--- src/rtl/door_controller.sv ---
// Elevator door FSM: dwell/close timing, overload hold, and the
// weight counter clear pulse with its synchronizer blanking window.
module door_controller #(
    parameter int OPEN_CYCLES  = 8,
    parameter int CLOSE_CYCLES = 4,
    parameter int CLEAR_CYCLES = 3,
    parameter int RST_PULSE    = 2
) (
    input  logic clk,
    input  logic rst_n,
    input  logic arrive,
    input  logic open_btn,
    input  logic close_btn,
    input  logic weight_limit_exceeded,
    input  logic weight_ok_sense,
    output logic door,
    output logic weight_flip_reset,
    output logic overload_alarm,
    output logic depart_ok
);

    localparam int DW = $clog2(OPEN_CYCLES);
    localparam int CW = (CLOSE_CYCLES > 1) ? $clog2(CLOSE_CYCLES) : 1;
    localparam int PW = (RST_PULSE > 1) ? $clog2(RST_PULSE) : 1;
    localparam int BW = $clog2(RST_PULSE + 3);
    localparam int KW = $clog2(CLEAR_CYCLES + 1);

    localparam logic [DW-1:0] DWELL_LD = DW'(OPEN_CYCLES - 1);
    localparam logic [CW-1:0] CLOSE_LD = CW'(CLOSE_CYCLES - 1);
    localparam logic [PW-1:0] PULSE_LD = PW'(RST_PULSE - 1);
    localparam logic [BW-1:0] BLANK_LD = BW'(RST_PULSE + 2);
    localparam logic [KW-1:0] OK_LAST  = KW'(CLEAR_CYCLES - 1);

    typedef enum logic [2:0] {
        IDLE,
        OPEN,
        CLOSING,
        READY,
        OVERLOAD
    } state_t;

    state_t        state;
    state_t        state_n;
    logic [DW-1:0] dwell;
    logic [DW-1:0] dwell_n;
    logic [CW-1:0] ctmr;
    logic [CW-1:0] ctmr_n;
    logic [KW-1:0] ok_cnt;
    logic [KW-1:0] ok_cnt_n;
    logic [PW-1:0] pcnt;
    logic [BW-1:0] bcnt;
    logic          wl_m;
    logic          wl_s;
    logic          blank;
    logic          trip;
    logic          pulse_go;

    assign blank = (bcnt != '0);
    assign trip  = wl_s & ~blank;

    always_comb begin
        state_n  = state;
        dwell_n  = dwell;
        ctmr_n   = ctmr;
        ok_cnt_n = '0;
        pulse_go = 1'b0;
        unique case (state)
            IDLE: begin
                if (arrive | open_btn) begin
                    state_n = OPEN;
                    dwell_n = DWELL_LD;
                end
            end
            OPEN: begin
                // the dwell timer stays frozen while overloaded
                if (trip) begin
                    state_n = OVERLOAD;
                end else if (open_btn) begin
                    dwell_n = DWELL_LD;
                end else if (close_btn || dwell == '0) begin
                    state_n = CLOSING;
                    ctmr_n  = CLOSE_LD;
                end else begin
                    dwell_n = dwell - 1'b1;
                end
            end
            CLOSING: begin
                if (trip) begin
                    state_n = OVERLOAD;
                end else if (open_btn | arrive) begin
                    state_n = OPEN;
                    dwell_n = DWELL_LD;
                end else if (ctmr == '0) begin
                    state_n  = READY;
                    pulse_go = 1'b1;
                end else begin
                    ctmr_n = ctmr - 1'b1;
                end
            end
            READY: begin
                state_n = IDLE;
            end
            OVERLOAD: begin
                if (weight_ok_sense) begin
                    if (ok_cnt == OK_LAST) begin
                        state_n  = OPEN;
                        dwell_n  = DWELL_LD;
                        pulse_go = 1'b1;
                    end else begin
                        ok_cnt_n = ok_cnt + 1'b1;
                    end
                end
            end
            default: begin
                state_n = IDLE;
            end
        endcase
    end

    always_ff @(posedge clk or negedge rst_n) begin
        if (!rst_n) begin
            state          <= IDLE;
            dwell          <= '0;
            ctmr           <= '0;
            ok_cnt         <= '0;
            wl_m           <= 1'b0;
            wl_s           <= 1'b0;
            door           <= 1'b0;
            overload_alarm <= 1'b0;
            depart_ok      <= 1'b0;
        end else begin
            state          <= state_n;
            dwell          <= dwell_n;
            ctmr           <= ctmr_n;
            ok_cnt         <= ok_cnt_n;
            wl_m           <= weight_limit_exceeded;
            wl_s           <= wl_m;
            door           <= (state_n == OPEN) || (state_n == OVERLOAD);
            overload_alarm <= (state_n == OVERLOAD);
            depart_ok      <= (state_n == READY);
        end
    end

    // a new request restarts both the pulse width and the blanking window
    always_ff @(posedge clk or negedge rst_n) begin
        if (!rst_n) begin
            weight_flip_reset <= 1'b0;
            pcnt              <= '0;
            bcnt              <= '0;
        end else if (pulse_go) begin
            weight_flip_reset <= 1'b1;
            pcnt              <= PULSE_LD;
            bcnt              <= BLANK_LD;
        end else begin
            if (weight_flip_reset) begin
                if (pcnt == '0) begin
                    weight_flip_reset <= 1'b0;
                end else begin
                    pcnt <= pcnt - 1'b1;
                end
            end
            if (bcnt != '0) begin
                bcnt <= bcnt - 1'b1;
            end
        end
    end

endmodule

--- config.mk ---
export PLATFORM = ihp-sg13g2
export DESIGN_NAME = door_controller
export DESIGN_NICKNAME = d
export VERILOG_FILES = /design/src/rtl/door_controller.sv
export SDC_FILE = /design/constraint.sdc
export NUM_CORES = 1
export LEC_CHECK = 0
export BUFFER_PORTS_ARGS = -buffer_cell sg13g2_buf_2
export CAP_MARGIN = 5
export CORE_AREA = 20 20 83 86
export CTS_CLUSTER_DIAMETER = 60
export CTS_CLUSTER_SIZE = 4
export DETAILED_ROUTE_END_ITERATION = 16
export DIE_AREA = 0 0 103 106
export PLACE_DENSITY = 0.65
export SLEW_MARGIN = 5
export SYNTH_ARGS = -nofsm -noshare
export SYNTH_HDL_FRONTEND = slang
export SYNTH_SLANG_ARGS = --single-unit
--- constraint.sdc ---
create_clock -name clk -period 1.95 [get_ports clk]
set_input_delay 0.0975 -clock clk [delete_from_list [all_inputs] [get_ports clk]]
set_output_delay 0.0975 -clock clk [all_outputs]
set_load 0.005 [all_outputs]
Yosys cells after proc, flatten, opt, wreduce, memory -nomap -nowiden:

Index checks and enable logic that the tools add are counted.

* word-level logic and storage cells: 90
* register bits after elaboration: 20
* output and inout bits: 4
* input port bits: 7

* reduce and logical (&&, ||, !) cells: 12
* equality and inequality tests: 16
* $add $sub $neg: 5
* bitwise operators: 3
* multiplexer cells: 42

Operators by type and width (number)
* two-way mux 3 bit: 18
* one-hot mux 3 bit (4 select lines): 2
* two-way mux 2 bit: 9
* inequality test 2 bit, second input constant: 8
* two-way mux 1 bit: 11
* AND reduction 7 bit: 1
* equality test 3 x 1 -> 1 bit, second input constant: 2
* equality test 3 x 2 -> 1 bit, second input constant: 2
* equality test 3 bit, second input constant: 2
* zero test 3 bit: 2
* AND reduction 6 bit: 1
* nonzero test 2 bit: 3
* subtractor 3 x 1 -> 3 bit, second input constant: 2
* one-hot mux 2 bit (2 select lines): 1
* nonzero test 4 bit: 1
* inequality test 3 bit, second input constant: 1
* nonzero test 3 bit: 1
* adder 2 x 1 -> 2 bit, second input constant: 1
* equality test 2 bit, second input constant: 1
* zero test 2 bit: 1
* logical OR 1 bit: 2
* one-hot mux 1 bit (2 select lines): 1
* subtractor 2 x 1 -> 2 bit, second input constant: 1
* AND 1 bit: 1
* other kinds (3): 3

Depth between registers and ports, before layout:

Gate-level depths: netlist of run 1.

* word-level depth: 8
* gate-level depth with buffers: 5
* mapped depth without buffers: 5

Least setup slack after synthesis of run 1:

OpenSTA, ideal clock, no wires.

* path type: reg2reg
* start: reg state[0]
* end: reg ctmr[0]
* cell stages (with the launch flop): 6
* period minus slack after synthesis: 0.928 ns
* setup slack: 1.022 ns
* setup time: 0.122 ns
* required time: 1.828 ns
* data arrival time: 0.806 ns
* path buffers: 0
* path through: dfrbpq_1 -> nand2b_1 -> nor3_2 -> nand2b_1 -> a21oi_2 -> mux2_1

* cells in the longest elaborated chain, start to end: 3
* elaborated cells on any way between the ends: 11
* those cells by class: eq/ne (8); mux (1); reduce/logical (2)

RTL lines
* start: declaration: RTL line 42 `state_t state;`
* start signal: assignment: RTL line 132 `state <= state_n;`
* equality test 3 x 2 -> 1 bit / equality test 3 x 1 -> 1 bit (equally long branches): RTL line 67 `unique case (state)`
* inequality test 2 bit (no line) / nonzero test 2 bit (equally long branches)
* AND reduction 7 bit (no line)
* end signal: assignment: RTL line 134 `ctmr <= ctmr_n;`
* end: declaration: RTL line 46 `logic [CW-1:0] ctmr;`

Parallel ways exist; a longest one is shown, timed or not.
A chain may end at the register's enable or synchronous reset.

==> metrics.md, run 1 <==
| Metric | Value |
|---|---|
| Post-synthesis cell type count | `28` |
| Share of cells above drive strength 1 | `20.8%` |
| ANT nets after route | `0` |
| Fillers | `223` |
| Cts bufs inserted | `5` |
| TritonCTS clock tree | `built` |
| Hold path endpoint | `ok_cnt[1]` |
| ANT cells | `0` |
| Row cnt | `16` |
| Cell area power density | `502 nW/um2` |
| Pwr Total | `0.000968 W` |
| CTS max path bufs | `2` |
| Gate Count Post-Synth | `100` |
| Post-synthesis sequential element count | `19` |
| Hold depth | `3` |
| Sink Count | `19` |
| Hold Vio Cnt, Final | `0` |
| Final wirelength | `2620 um` |
| RSZ-0062 raised after global routing | `false` |
| Outcome | `completed` |
| Setup Crit Path Kind | `flip-flop to flip-flop` |
| R2r setup slk | `0.85 ns` |
| Largest net degree at the start of global routing | `9` |
| IO Count | `11` |
| Global route total overflow | `0` |
| Compound-Gate Fraction of Synth Area | `9.55%` |
| P&R area growth vs syn | `10.3%` |
| Min Tclk post-route | `1.10 ns` |
| Crit path cell chain | `buf_1 > mux2_1 > nor2b_1 > o21ai_1 > a21oi_1` |
| Synthesized Nets | `107` |
| Layout Utilization | `51.1%` |
| Data arrival at the endpoint of the critical path | `1.16 ns` |
| First-pass GRT wire length | `4260 um` |
| Mean Syn Cell Area | `17.5 um2` |
| # setup viols final | `0` |
| Main combinational cell family by area after synthesis | `simple AND/OR/NAND/NOR gates` |
| N_taps | `0` |
| Reg2reg end | `dwell[2]` |
| Port bufs | `10` |
| Post-synthesis simple-gate area fraction | `32.7%` |
| DIE AREA | `10900 um2` |
| Slew Viols, Final | `0` |
| Yosys warning count | `1` |
| Initial Util | `46.3%` |
| GRT Overall Usage | `3.67%` |
| Post-Syn Area | `1750 um2` |
| Worst clock skew | `0.00129 ns` |
| HP Start | `weight_ok_sense` |
| R2R Path Start | `overload_alarm` |
| Worst-skew pair later-pin latency | `0.19 ns` |
| Root buf cell | `buf_2` |
| Postcts setup bufs | `0` |
| DRT iter0 DRCs | `15` |
| Routability cong. | `0.475` |
| Pre-CTS setup slack | `0.878 ns` |
| Final setup TNS | `0 ns` |
| Vias in the first global route | `741` |
| Die width | `103 um` |
| Actual slew at the worst max-slew pin | `0.227 ns` |
| Core footprint | `3770 um2` |
| Hold Crit Class | `input port to flip-flop` |
| # DRC | `0` |
| Drt via density | `6.15` |
| DR vias | `738` |
| # nets final | `128` |
| Initial antenna violation count | `0` |
| Startpoint Class | `flip-flop` |
| PostCTS Resize Cnt | `0` |
| Sequential area share after synthesis | `53.3%` |
| Drt first pass iters | `2` |
| Fmax | `912 MHz` |
| Leak Pwr | `122 nW` |
| Pins over their fanout limit | `0` |
| Max VDD drop | `2.12 mV` |
| Worst R2R Path Depth | `5` |
| Die extent in y | `106 um` |
| Crit path capture type | `flip-flop` |
| # Max-Cap Violations | `0` |
| Routed WL per cell | `21.8 um` |
| Slew headroom | `90.9%` |
| Critical Path Max Stage Delay | `0.24 ns` |
| Post-synthesis xor/xnor area fraction | `0.831%` |
| WP data required | `2.02 ns` |
| H-Tree Depth | `2` |
| Critical path's slowest cell | `dfrbpq_1` |
| Clock transition at path regs | `0.05 ns` |
| Critical Path Start | `overload_alarm` |
| Final worst setup slack | `0.854 ns` |
| HPWL after detailed placement | `2030 um` |
| Final period util | `56.2%` |
| Mux cell area share after synthesis | `2.08%` |
| Worst Path Max Fanout | `5` |
-- cell usage after synthesis, drive strengths merged --
| cell type | count | share of area, % |
|---|---|---|
| nor2 | 9 | 3.9 |
| nand3b | 3 | 2.2 |
| a21oi | 6 | 3.4 |
| nor3 | 11 | 7.0 |
| o21ai | 5 | 2.6 |
| dfrbpq | 19 | 53 |
| and3 | 1 | 0.73 |
| mux2 | 2 | 2.1 |
| nand2b | 8 | 4.5 |
| nand4 | 1 | 0.62 |
| or2 | 5 | 2.7 |
| a21o | 4 | 2.9 |
| xnor2 | 1 | 0.83 |
| or3 | 1 | 0.73 |
| nor4 | 4 | 3.7 |
| nand3 | 2 | 1.0 |
| inv | 5 | 1.6 |
| and2 | 1 | 0.52 |
| a22oi | 1 | 0.62 |
| nor2b | 3 | 1.8 |
| nand2 | 8 | 3.3 |
-- cell type report --
cell class | count | area, um2 | area share, %
Clock buffer | 5 | 45.4 | 2.35
Inverter | 5 | 27.2 | 1.41
Timing Repair Buffer | 14 | 129 | 6.69
Sequential cell | 19 | 931 | 48.3
Clock inverter | 1 | 5.44 | 0.282
Multi-Input combinational cell | 76 | 789 | 41.0
-- worst max-delay path by stage --
stage / to / slack, ns / depth (start not counted)
2_1_floorplan: ctmr[0] / 1.02 / 5
3_3_place_gp: dwell[2] / 0.89 / 5
3_5_place_dp: dwell[1] / 0.88 / 5
4_1_cts: dwell[1] / 0.86 / 5
5_1_grt: dwell[1] / 0.73 / 5
6_report: dwell[2] / 0.85 / 5
-- repair_timing --
item / 4_1_cts / 5_1_grt
hold buffers: 1 / 0
hold endpoints to repair: 1 / 0
endpoints found under the setup margin: 0 / 0
-- layer usage --
metal   wire length, um  global-route usage (%)
Metal2             1440                    9.43
Metal3             1150                    5.79
Metal4               30                       0
Metal5                0                       0
-- sequential cells by signal, summed over array words and instances, names as in the netlist, 2 cells and up --
name,flops
dwell,3
state,2
bcnt,3
ctmr,2
ok_cnt,2
-- layout by cell type (no fill, tap or decap), types with 2 or more instances in the layout --
| master | instances |
|---|---|
| a21o_1 | 4 |
| a21oi_1 | 5 |
| buf_1 | 3 |
| buf_2 | 15 |
| dfrbpq_1 | 19 |
| inv_1 | 6 |
| mux2_1 | 2 |
| nand2_1 | 8 |
| nand2b_1 | 7 |
| nand3_1 | 2 |
| nand3b_1 | 3 |
| nor2_1 | 8 |
| nor2b_1 | 2 |
| nor3_1 | 8 |
| nor3_2 | 3 |
| nor4_1 | 2 |
| nor4_2 | 2 |
| o21ai_1 | 5 |
| or2_1 | 4 |
-- critical path, delay by kind of cell (launching register included) --
kind / cells / cell delay, ns
AOI/OAI and AO/OA: 2 / 0.25
buffers and inverters: 1 / 0.16
DFF: 1 / 0.24
muxes: 1 / 0.21
and+or+nand+nor: 1 / 0.11
-- power by group --
group	switching (W)	internal (W)
Combinational	0.000101	0.0000932
Clock	0.0000803	0.0000524
Sequential	0.0000418	0.000599
Total	0.000223	0.000745
-- kinds of logic (layout without fill, tap and decap cells) --
| kind of cell | count (synthesis) | after routing |
|---|---|---|
| AOI/OAI and AO/OA | 16 | 16 |
| DFF | 19 | 19 |
| and+or+nand+nor | 57 | 57 |
| muxes | 2 | 2 |
| xor gates and xnor gates | 1 | 1 |
| buffers and inverters | 5 | 25 |
-- metrics by stage --
stage	cell area, um2	hold WS [ns]	cells
after floorplan	1750	0.130	100
after global placement	1860	0.184	113
after detailed placement	1860	0.188	113
after CTS	1930	0.0712	120
after global routing	1930	0.0691	120
final	1930	0.0813	120
(Power assumes the default switching activity.)
==> inputs of run 2 (changes only) <==
- clock period: 1.95 -> 1.09 ns (I/O delays scaled with it)
==> run 2 against run 1 <==
Effect of this change: cell count is 4.2% higher; register-to-register slack worse by 0.78 ns; highest routed layer unchanged; sequential share of layout area is 1.2 points lower; clock skew is 0.0015 ns higher; critical path depth stayed put; worst hold slack worse by 0.033 ns; die area stayed put; via count is 2.3% higher; first-iteration DRC count grew to 4.7 times the previous value; worst setup slack worse by 0.78 ns; cell area is 2.9% higher.
==> metrics.md, run 2 (same netlist as run 1, synthesis figures left out) <==
| Metric | Value |
|---|---|
| ANT nets after route | `0 (unchanged)` |
| # nets final | `133 (+3.9%)` |
| Row cnt | `16 (unchanged)` |
| TritonCTS clock tree | `built` |
| Actual slew at the worst max-slew pin | `0.216 ns (-0.0118 ns)` |
| Metal3 Wirelength | `1220 um (+6.1%)` |
| Data arrival at the endpoint of the critical path | `1.08 ns (-0.08 ns)` |
| Slew headroom | `91.4% (+0.47 points)` |
| Hold Vio Cnt, Final | `0 (unchanged)` |
| Outcome | `completed` |
| Clock transition at path regs | `0.05 ns (about the same)` |
| Initial antenna violation count | `0 (unchanged)` |
| Commonest non-fill, non-tap cell in the layout | `dfrbpq_1` |
| Fmax | `987 MHz (+8.2%)` |
| Hold Crit Class | `input port to flip-flop` |
| Slew Viols, Final | `0 (unchanged)` |
| Core footprint | `3770 um2 (unchanged)` |
| R2r setup slk | `0.08 ns (-0.78 ns)` |
| Cell area power density | `891 nW/um2 (+77%)` |
| Pre-CTS setup slack | `-0.00818 ns (-0.886 ns)` |
| Metal2 Wirelength | `1440 um (unchanged)` |
| P&R area growth vs syn | `13.5%` |
| Sink Count | `19 (unchanged)` |
| HPWL after detailed placement | `2030 um (about the same)` |
| Drt first pass iters | `4 (+2)` |
| Final worst setup slack | `0.0764 ns (-0.777 ns)` |
| Port bufs | `10 (unchanged)` |
| Cell area after layout | `1980 um2 (+2.9%)` |
| Drt via density | `6.04 (-1.8%)` |
| Routed WL per cell | `21.7 um (-0.74%)` |
| WP data required | `1.15 ns (-0.87 ns)` |
| Pwr Total | `0.00177 W (+83%)` |
| Cts bufs inserted | `5 (unchanged)` |
| ANT cells | `0 (unchanged)` |
| H-Tree Depth | `2 (unchanged)` |
| Root buf cell | `buf_2` |
| Leak Pwr | `121 nW (-0.48%)` |
| Largest regs | `bcnt x3, dwell x3` |
| Pins over their fanout limit | `0 (unchanged)` |
| IO Count | `11 (unchanged)` |
| DIE AREA | `10900 um2 (unchanged)` |
| Worst clock skew | `0.00279 ns (+0.00150 ns)` |
| Initial Util | `46.3% (unchanged)` |
| N_taps | `0 (unchanged)` |
| Crit path capture type | `flip-flop` |
| Min Tclk post-route | `1.01 ns (-0.0827 ns)` |
| CTS max path bufs | `2 (unchanged)` |
| Die extent in y | `106 um (unchanged)` |
| Final setup TNS | `0 ns (unchanged)` |
| Startpoint Class | `flip-flop` |
| Routability cong. | `0.474 (-0.11%)` |
| # DRC | `0 (unchanged)` |
| # Max-Cap Violations | `0 (unchanged)` |
| Most frequent cells in the layout | `dfrbpq_1, buf_2, nand2_1, nor2_1` |
| # setup viols final | `0 (unchanged)` |
| Largest net degree at the start of global routing | `9 (unchanged)` |
| Global route total overflow | `0 (unchanged)` |
| WL Metal4 | `50 um (+67%)` |
| DR vias | `755 (+2.3%)` |
| GRT Overall Usage | `3.98% (+0.31 points)` |
| Worst Path Max Fanout | `7 (+2)` |
| Final period util | `93.0% (+37 points)` |
| Die width | `103 um (unchanged)` |
| Vias in the first global route | `774 (+4.5%)` |
| Worst-skew pair later-pin latency | `0.19 ns (about the same)` |
| Setup Crit Path Kind | `flip-flop to flip-flop` |
| Final wirelength | `2710 um (+3.4%)` |
| Area post-placement | `1870 um2 (+0.78%)` |
| DRT iter0 DRCs | `70 (+55)` |
| Share of cells above drive strength 1 | `24.8% (+4.0 points)` |
| Max VDD drop | `5.99 mV (+180%)` |
| First-pass GRT wire length | `4600 um (+7.9%)` |
run 2: path summary, 6_finish.rpt:
kind	from	end	cells past startpoint
setup / recovery	state[0]	door	5
hold / removal	weight_ok_sense	ok_cnt[1]	3
setup reg to reg	state[0]	door	5
hold reg to reg	wl_m	wl_s	0
max in group asynchronous	rst_n	state[1]	2
min in group asynchronous	rst_n	wl_s	1
run 2: through the flow:
| stage | hold slack [ns] | cells | util [%] |
|---|---|---|---|
| global route | 0.0407 | 125 | 52.5 |
| floorplan | 0.0867 | 100 | - |
| finish | 0.0482 | 125 | 52.5 |
| global placement | 0.146 | 115 | 49.7 |
| detailed placement | 0.145 | 115 | 49.7 |
| CTS | 0.0395 | 122 | 51.5 |
run 2: area by class of cell:
type,count,area (um2)
clock buffer,5,45.4
timing repair buffer,19,167
clock inverter,1,5.44
sequential,19,934
fill,216,1790
inverter,5,27.2
multi-input combinational,76,804
run 2: worst max-delay path, cell delays in order, from the launching register on:
cell,delay (ns)
dfrbpq_2,0.24
nor3_2,0.17
and2_1,0.14
nor3_2,0.04
o21ai_1,0.20
nand2_1,0.10
run 2: layer usage:
layer / vias up / global-route usage (%) / part of all wire, %
Metal2: 337 / 10.5 / 53
Metal3: 6 / 6.06 / 45
Metal1: 412 / - / -
Metal4: 0 / 0 / 1.8
Metal5: - / 0 / 0
run 2: repair_timing:
item,CTS,global route
resized for setup,1,4
setup endpoints to repair,1,6
pin swaps,0,3
hold buffers,1,0
endpoints found under the hold margin,1,0
setup buffers,0,3
run 2: where the power goes:
| part | total, W | internal (W) | switching [W] |
|---|---|---|---|
| clock network | 0.000235 | 0.0000938 | 0.000141 |
| registers | 0.00116 | 0.00108 | 0.0000849 |
| logic | 0.000368 | 0.000181 | 0.000186 |
| total | 0.00177 | 0.00135 | 0.000413 |
==> inputs of run 3 (changes only) <==
- CTS_BUF_LIST: not set -> sg13g2_buf_16
==> run 3 against run 2 <==
Effect of this change: sequential power barely moved; clock skew fell by 0.0026 ns; via count fell by 0.66%; cell area rose by 7.4%; combinational power fell by 5%; critical path depth did not move; register-to-register slack improved by 0.02 ns; die area did not move; maximum frequency rose by 2.5%; critical path type unchanged; largest cell class unchanged; largest power group unchanged.
==> metrics.md, run 3 (same netlist as run 1, synthesis figures left out) <==
| Metric | Value |
|---|---|
| ANT cells | `0 (unchanged)` |
| Initial Util | `46.3% (unchanged)` |
| IO Count | `11 (unchanged)` |
| Clock transition at path regs | `0.02 ns (-0.03 ns)` |
| Max VDD drop | `14.0 mV (+130%)` |
| TritonCTS clock tree | `built` |
| Area taken by multi-input logic gates | `797 um2 (-0.90%)` |
| Register Area | `933 um2 (-0.19%)` |
| Sequential share of power | `48.6% (-17 points)` |
| Total internal power | `0.00192 W (+42%)` |
| Fmax | `1010 MHz (+2.5%)` |
| Worst R2R Path Depth | `5 (unchanged)` |
| Cell area after layout | `2130 um2 (+7.4%)` |
| # nets final | `131 (-1.5%)` |
| GRT Overall Usage | `3.88% (-0.096 points)` |
| Die extent in y | `106 um (unchanged)` |
| Commonest non-fill, non-tap cell in the layout | `dfrbpq_1` |
| Hold Crit Class | `input port to flip-flop` |
| Root buf cell | `buf_16` |
| Routed WL per cell | `21.5 um (-0.78%)` |
| Final worst setup slack | `0.101 ns (+0.0246 ns)` |
| Sw Ratio | `20.0% (-3.4 points)` |
| Comb pwr share | `14.5% (-6.3 points)` |
| First-pass GRT wire length | `4620 um (+0.48%)` |
| Cts bufs inserted | `5 (unchanged)` |
| Setup Crit Path Kind | `flip-flop to flip-flop` |
| Layout Cells excl Fill | `123 (-1.6%)` |
| WL Metal4 | `25 um (-50%)` |
| Largest net degree at the start of global routing | `9 (unchanged)` |
| Worst clock skew | `0.000203 ns (-0.00258 ns)` |
| DR vias | `750 (-0.66%)` |
| Port bufs | `10 (unchanged)` |
| Sw power | `0.000480 W (+16%)` |
| Row cnt | `16 (unchanged)` |
| Share of cells above drive strength 1 | `22.0% (-2.8 points)` |
| Drt first pass iters | `4 (unchanged)` |
| Drt via density | `6.10 (+0.95%)` |
| Pins over their fanout limit | `0 (unchanged)` |
| Clock Power Share | `36.9% (+24 points)` |
| H-Tree Depth | `2 (unchanged)` |
| Initial antenna violation count | `0 (unchanged)` |
| Slew Viols, Final | `0 (unchanged)` |
| Vias in the first global route | `781 (+0.90%)` |
| # Max-Cap Violations | `0 (unchanged)` |
| N_taps | `0 (unchanged)` |
| Actual slew at the worst max-slew pin | `0.210 ns (-0.00597 ns)` |
| Hold Vio Cnt, Final | `0 (unchanged)` |
| Core footprint | `3770 um2 (unchanged)` |
| Final period util | `90.7% (-2.3 points)` |
| RSZ-0062 raised after global routing | `true` |
| Hold_buf cts | `0 (-1)` |
| DRT iter0 DRCs | `55 (-21%)` |
| Final wirelength | `2640 um (-2.4%)` |
| Slew headroom | `91.6% (+0.24 points)` |
| Most frequent cells in the layout | `dfrbpq_1, buf_2, nand2_1, nor2_1` |
| Worst-skew pair later-pin latency | `0.13 ns (-0.06 ns)` |
| Pre-CTS setup slack | `-0.00818 ns (unchanged)` |
| Largest regs | `bcnt x3, dwell x3` |
| Outcome | `completed` |
| # setup viols final | `0 (unchanged)` |
| DIE AREA | `10900 um2 (unchanged)` |
| Hold depth | `1 (-2)` |
| Sink Count | `19 (unchanged)` |
| Die width | `103 um (unchanged)` |
| Worst Path Max Fanout | `5 (-2)` |
| HPWL after detailed placement | `2030 um (unchanged)` |
| Global route total overflow | `0 (unchanged)` |
| Leak Pwr | `117 nW (-3.2%)` |
| Startpoint Class | `flip-flop` |
| Layout Utilization | `56.4% (+3.9 points)` |
| # DRC | `0 (unchanged)` |
| Min Tclk post-route | `0.989 ns (-0.0246 ns)` |
| ANT nets after route | `0 (unchanged)` |
| Routability cong. | `0.474 (unchanged)` |
| P&R area growth vs syn | `21.9%` |
| Data arrival at the endpoint of the critical path | `1.00 ns (-0.08 ns)` |
| CTS max path bufs | `2 (unchanged)` |
| Area post-placement | `1870 um2 (unchanged)` |
| Crit path capture type | `flip-flop` |
| Cell area power density | `1130 nW/um2 (+27%)` |
| Placed Cells | `115 (unchanged)` |
| Metal2 Wirelength | `1440 um (about the same)` |
| Fillers | `204 (-5.6%)` |
| WP data required | `1.10 ns (-0.05 ns)` |
| Metal3 Wirelength | `1180 um (-3.1%)` |
-- run 3: changes by cell type in the layout (fill, tap and decap cells not counted), sizes merged --
cell	previous run	this run
buf	23	22
dlygate4sd3	1	0
-- run 3: timing repair --
action	4_1_cts	5_1_grt
endpoints found under the setup margin	1	5
gates resized for setup	1	1
setup buffers	1	1
pin swaps	0	4
-- run 3: cell type report --
type / instances / area share, %
clock buffer: 5 / 10.6
inverter: 5 / 1.28
multi-input combinational: 76 / 37.4
clock inverter: 1 / 0.256
timing repair buffer: 17 / 6.64
sequential: 19 / 43.8
-- run 3: metal layers --
| layer | part of all wire, % | track usage (%) | up-vias |
|---|---|---|---|
| Metal2 | 54 | 10.3 | 338 |
| Metal5 | 0 | 0 | - |
| Metal4 | 0.95 | 0 | 0 |
| Metal3 | 45 | 5.92 | 4 |
| Metal1 | - | - | 408 |
-- run 3: power groups by stage --
stage	combinational (W)	sequential, W	clock [W]
after floorplan	0.000236	0.00115	0
final	0.000349	0.00117	0.000886
after CTS	0.000353	0.00117	0.000899
after global routing	0.000404	0.00118	0.000914
after global placement	0.000342	0.00117	0
after detailed placement	0.000345	0.00117	0
-- run 3: worst max-delay path: stages (launching register included) --
cell and delay, ns:
dfrbpq_1 0.22, nor2b_2 0.17, nand2b_1 0.12, nor3_2 0.13, o21ai_1 0.15, a21oi_1 0.09
-- run 3: stage by stage --
stage                      TNS, ns  hold WS [ns]  total power, W
after global routing      -0.00885       0.00572         0.00250
after CTS                        0       0.00417         0.00242
final                            0        0.0107         0.00240
after global placement           0         0.146         0.00151
after floorplan                  0        0.0867         0.00139
after detailed placement  -0.00818         0.145         0.00151
-- run 3: worst paths after layout --
check,from,to,slack (ns)
min in group asynchronous,rst_n,pcnt,0.16
max in group asynchronous,rst_n,state[1],0.67
worst max register to register,state[1],dwell[0],0.10
worst min-delay path,weight_limit_exceeded,wl_m,0.01
worst min register to register,wl_m,wl_s,0.19
worst max-delay path,state[1],dwell[0],0.10
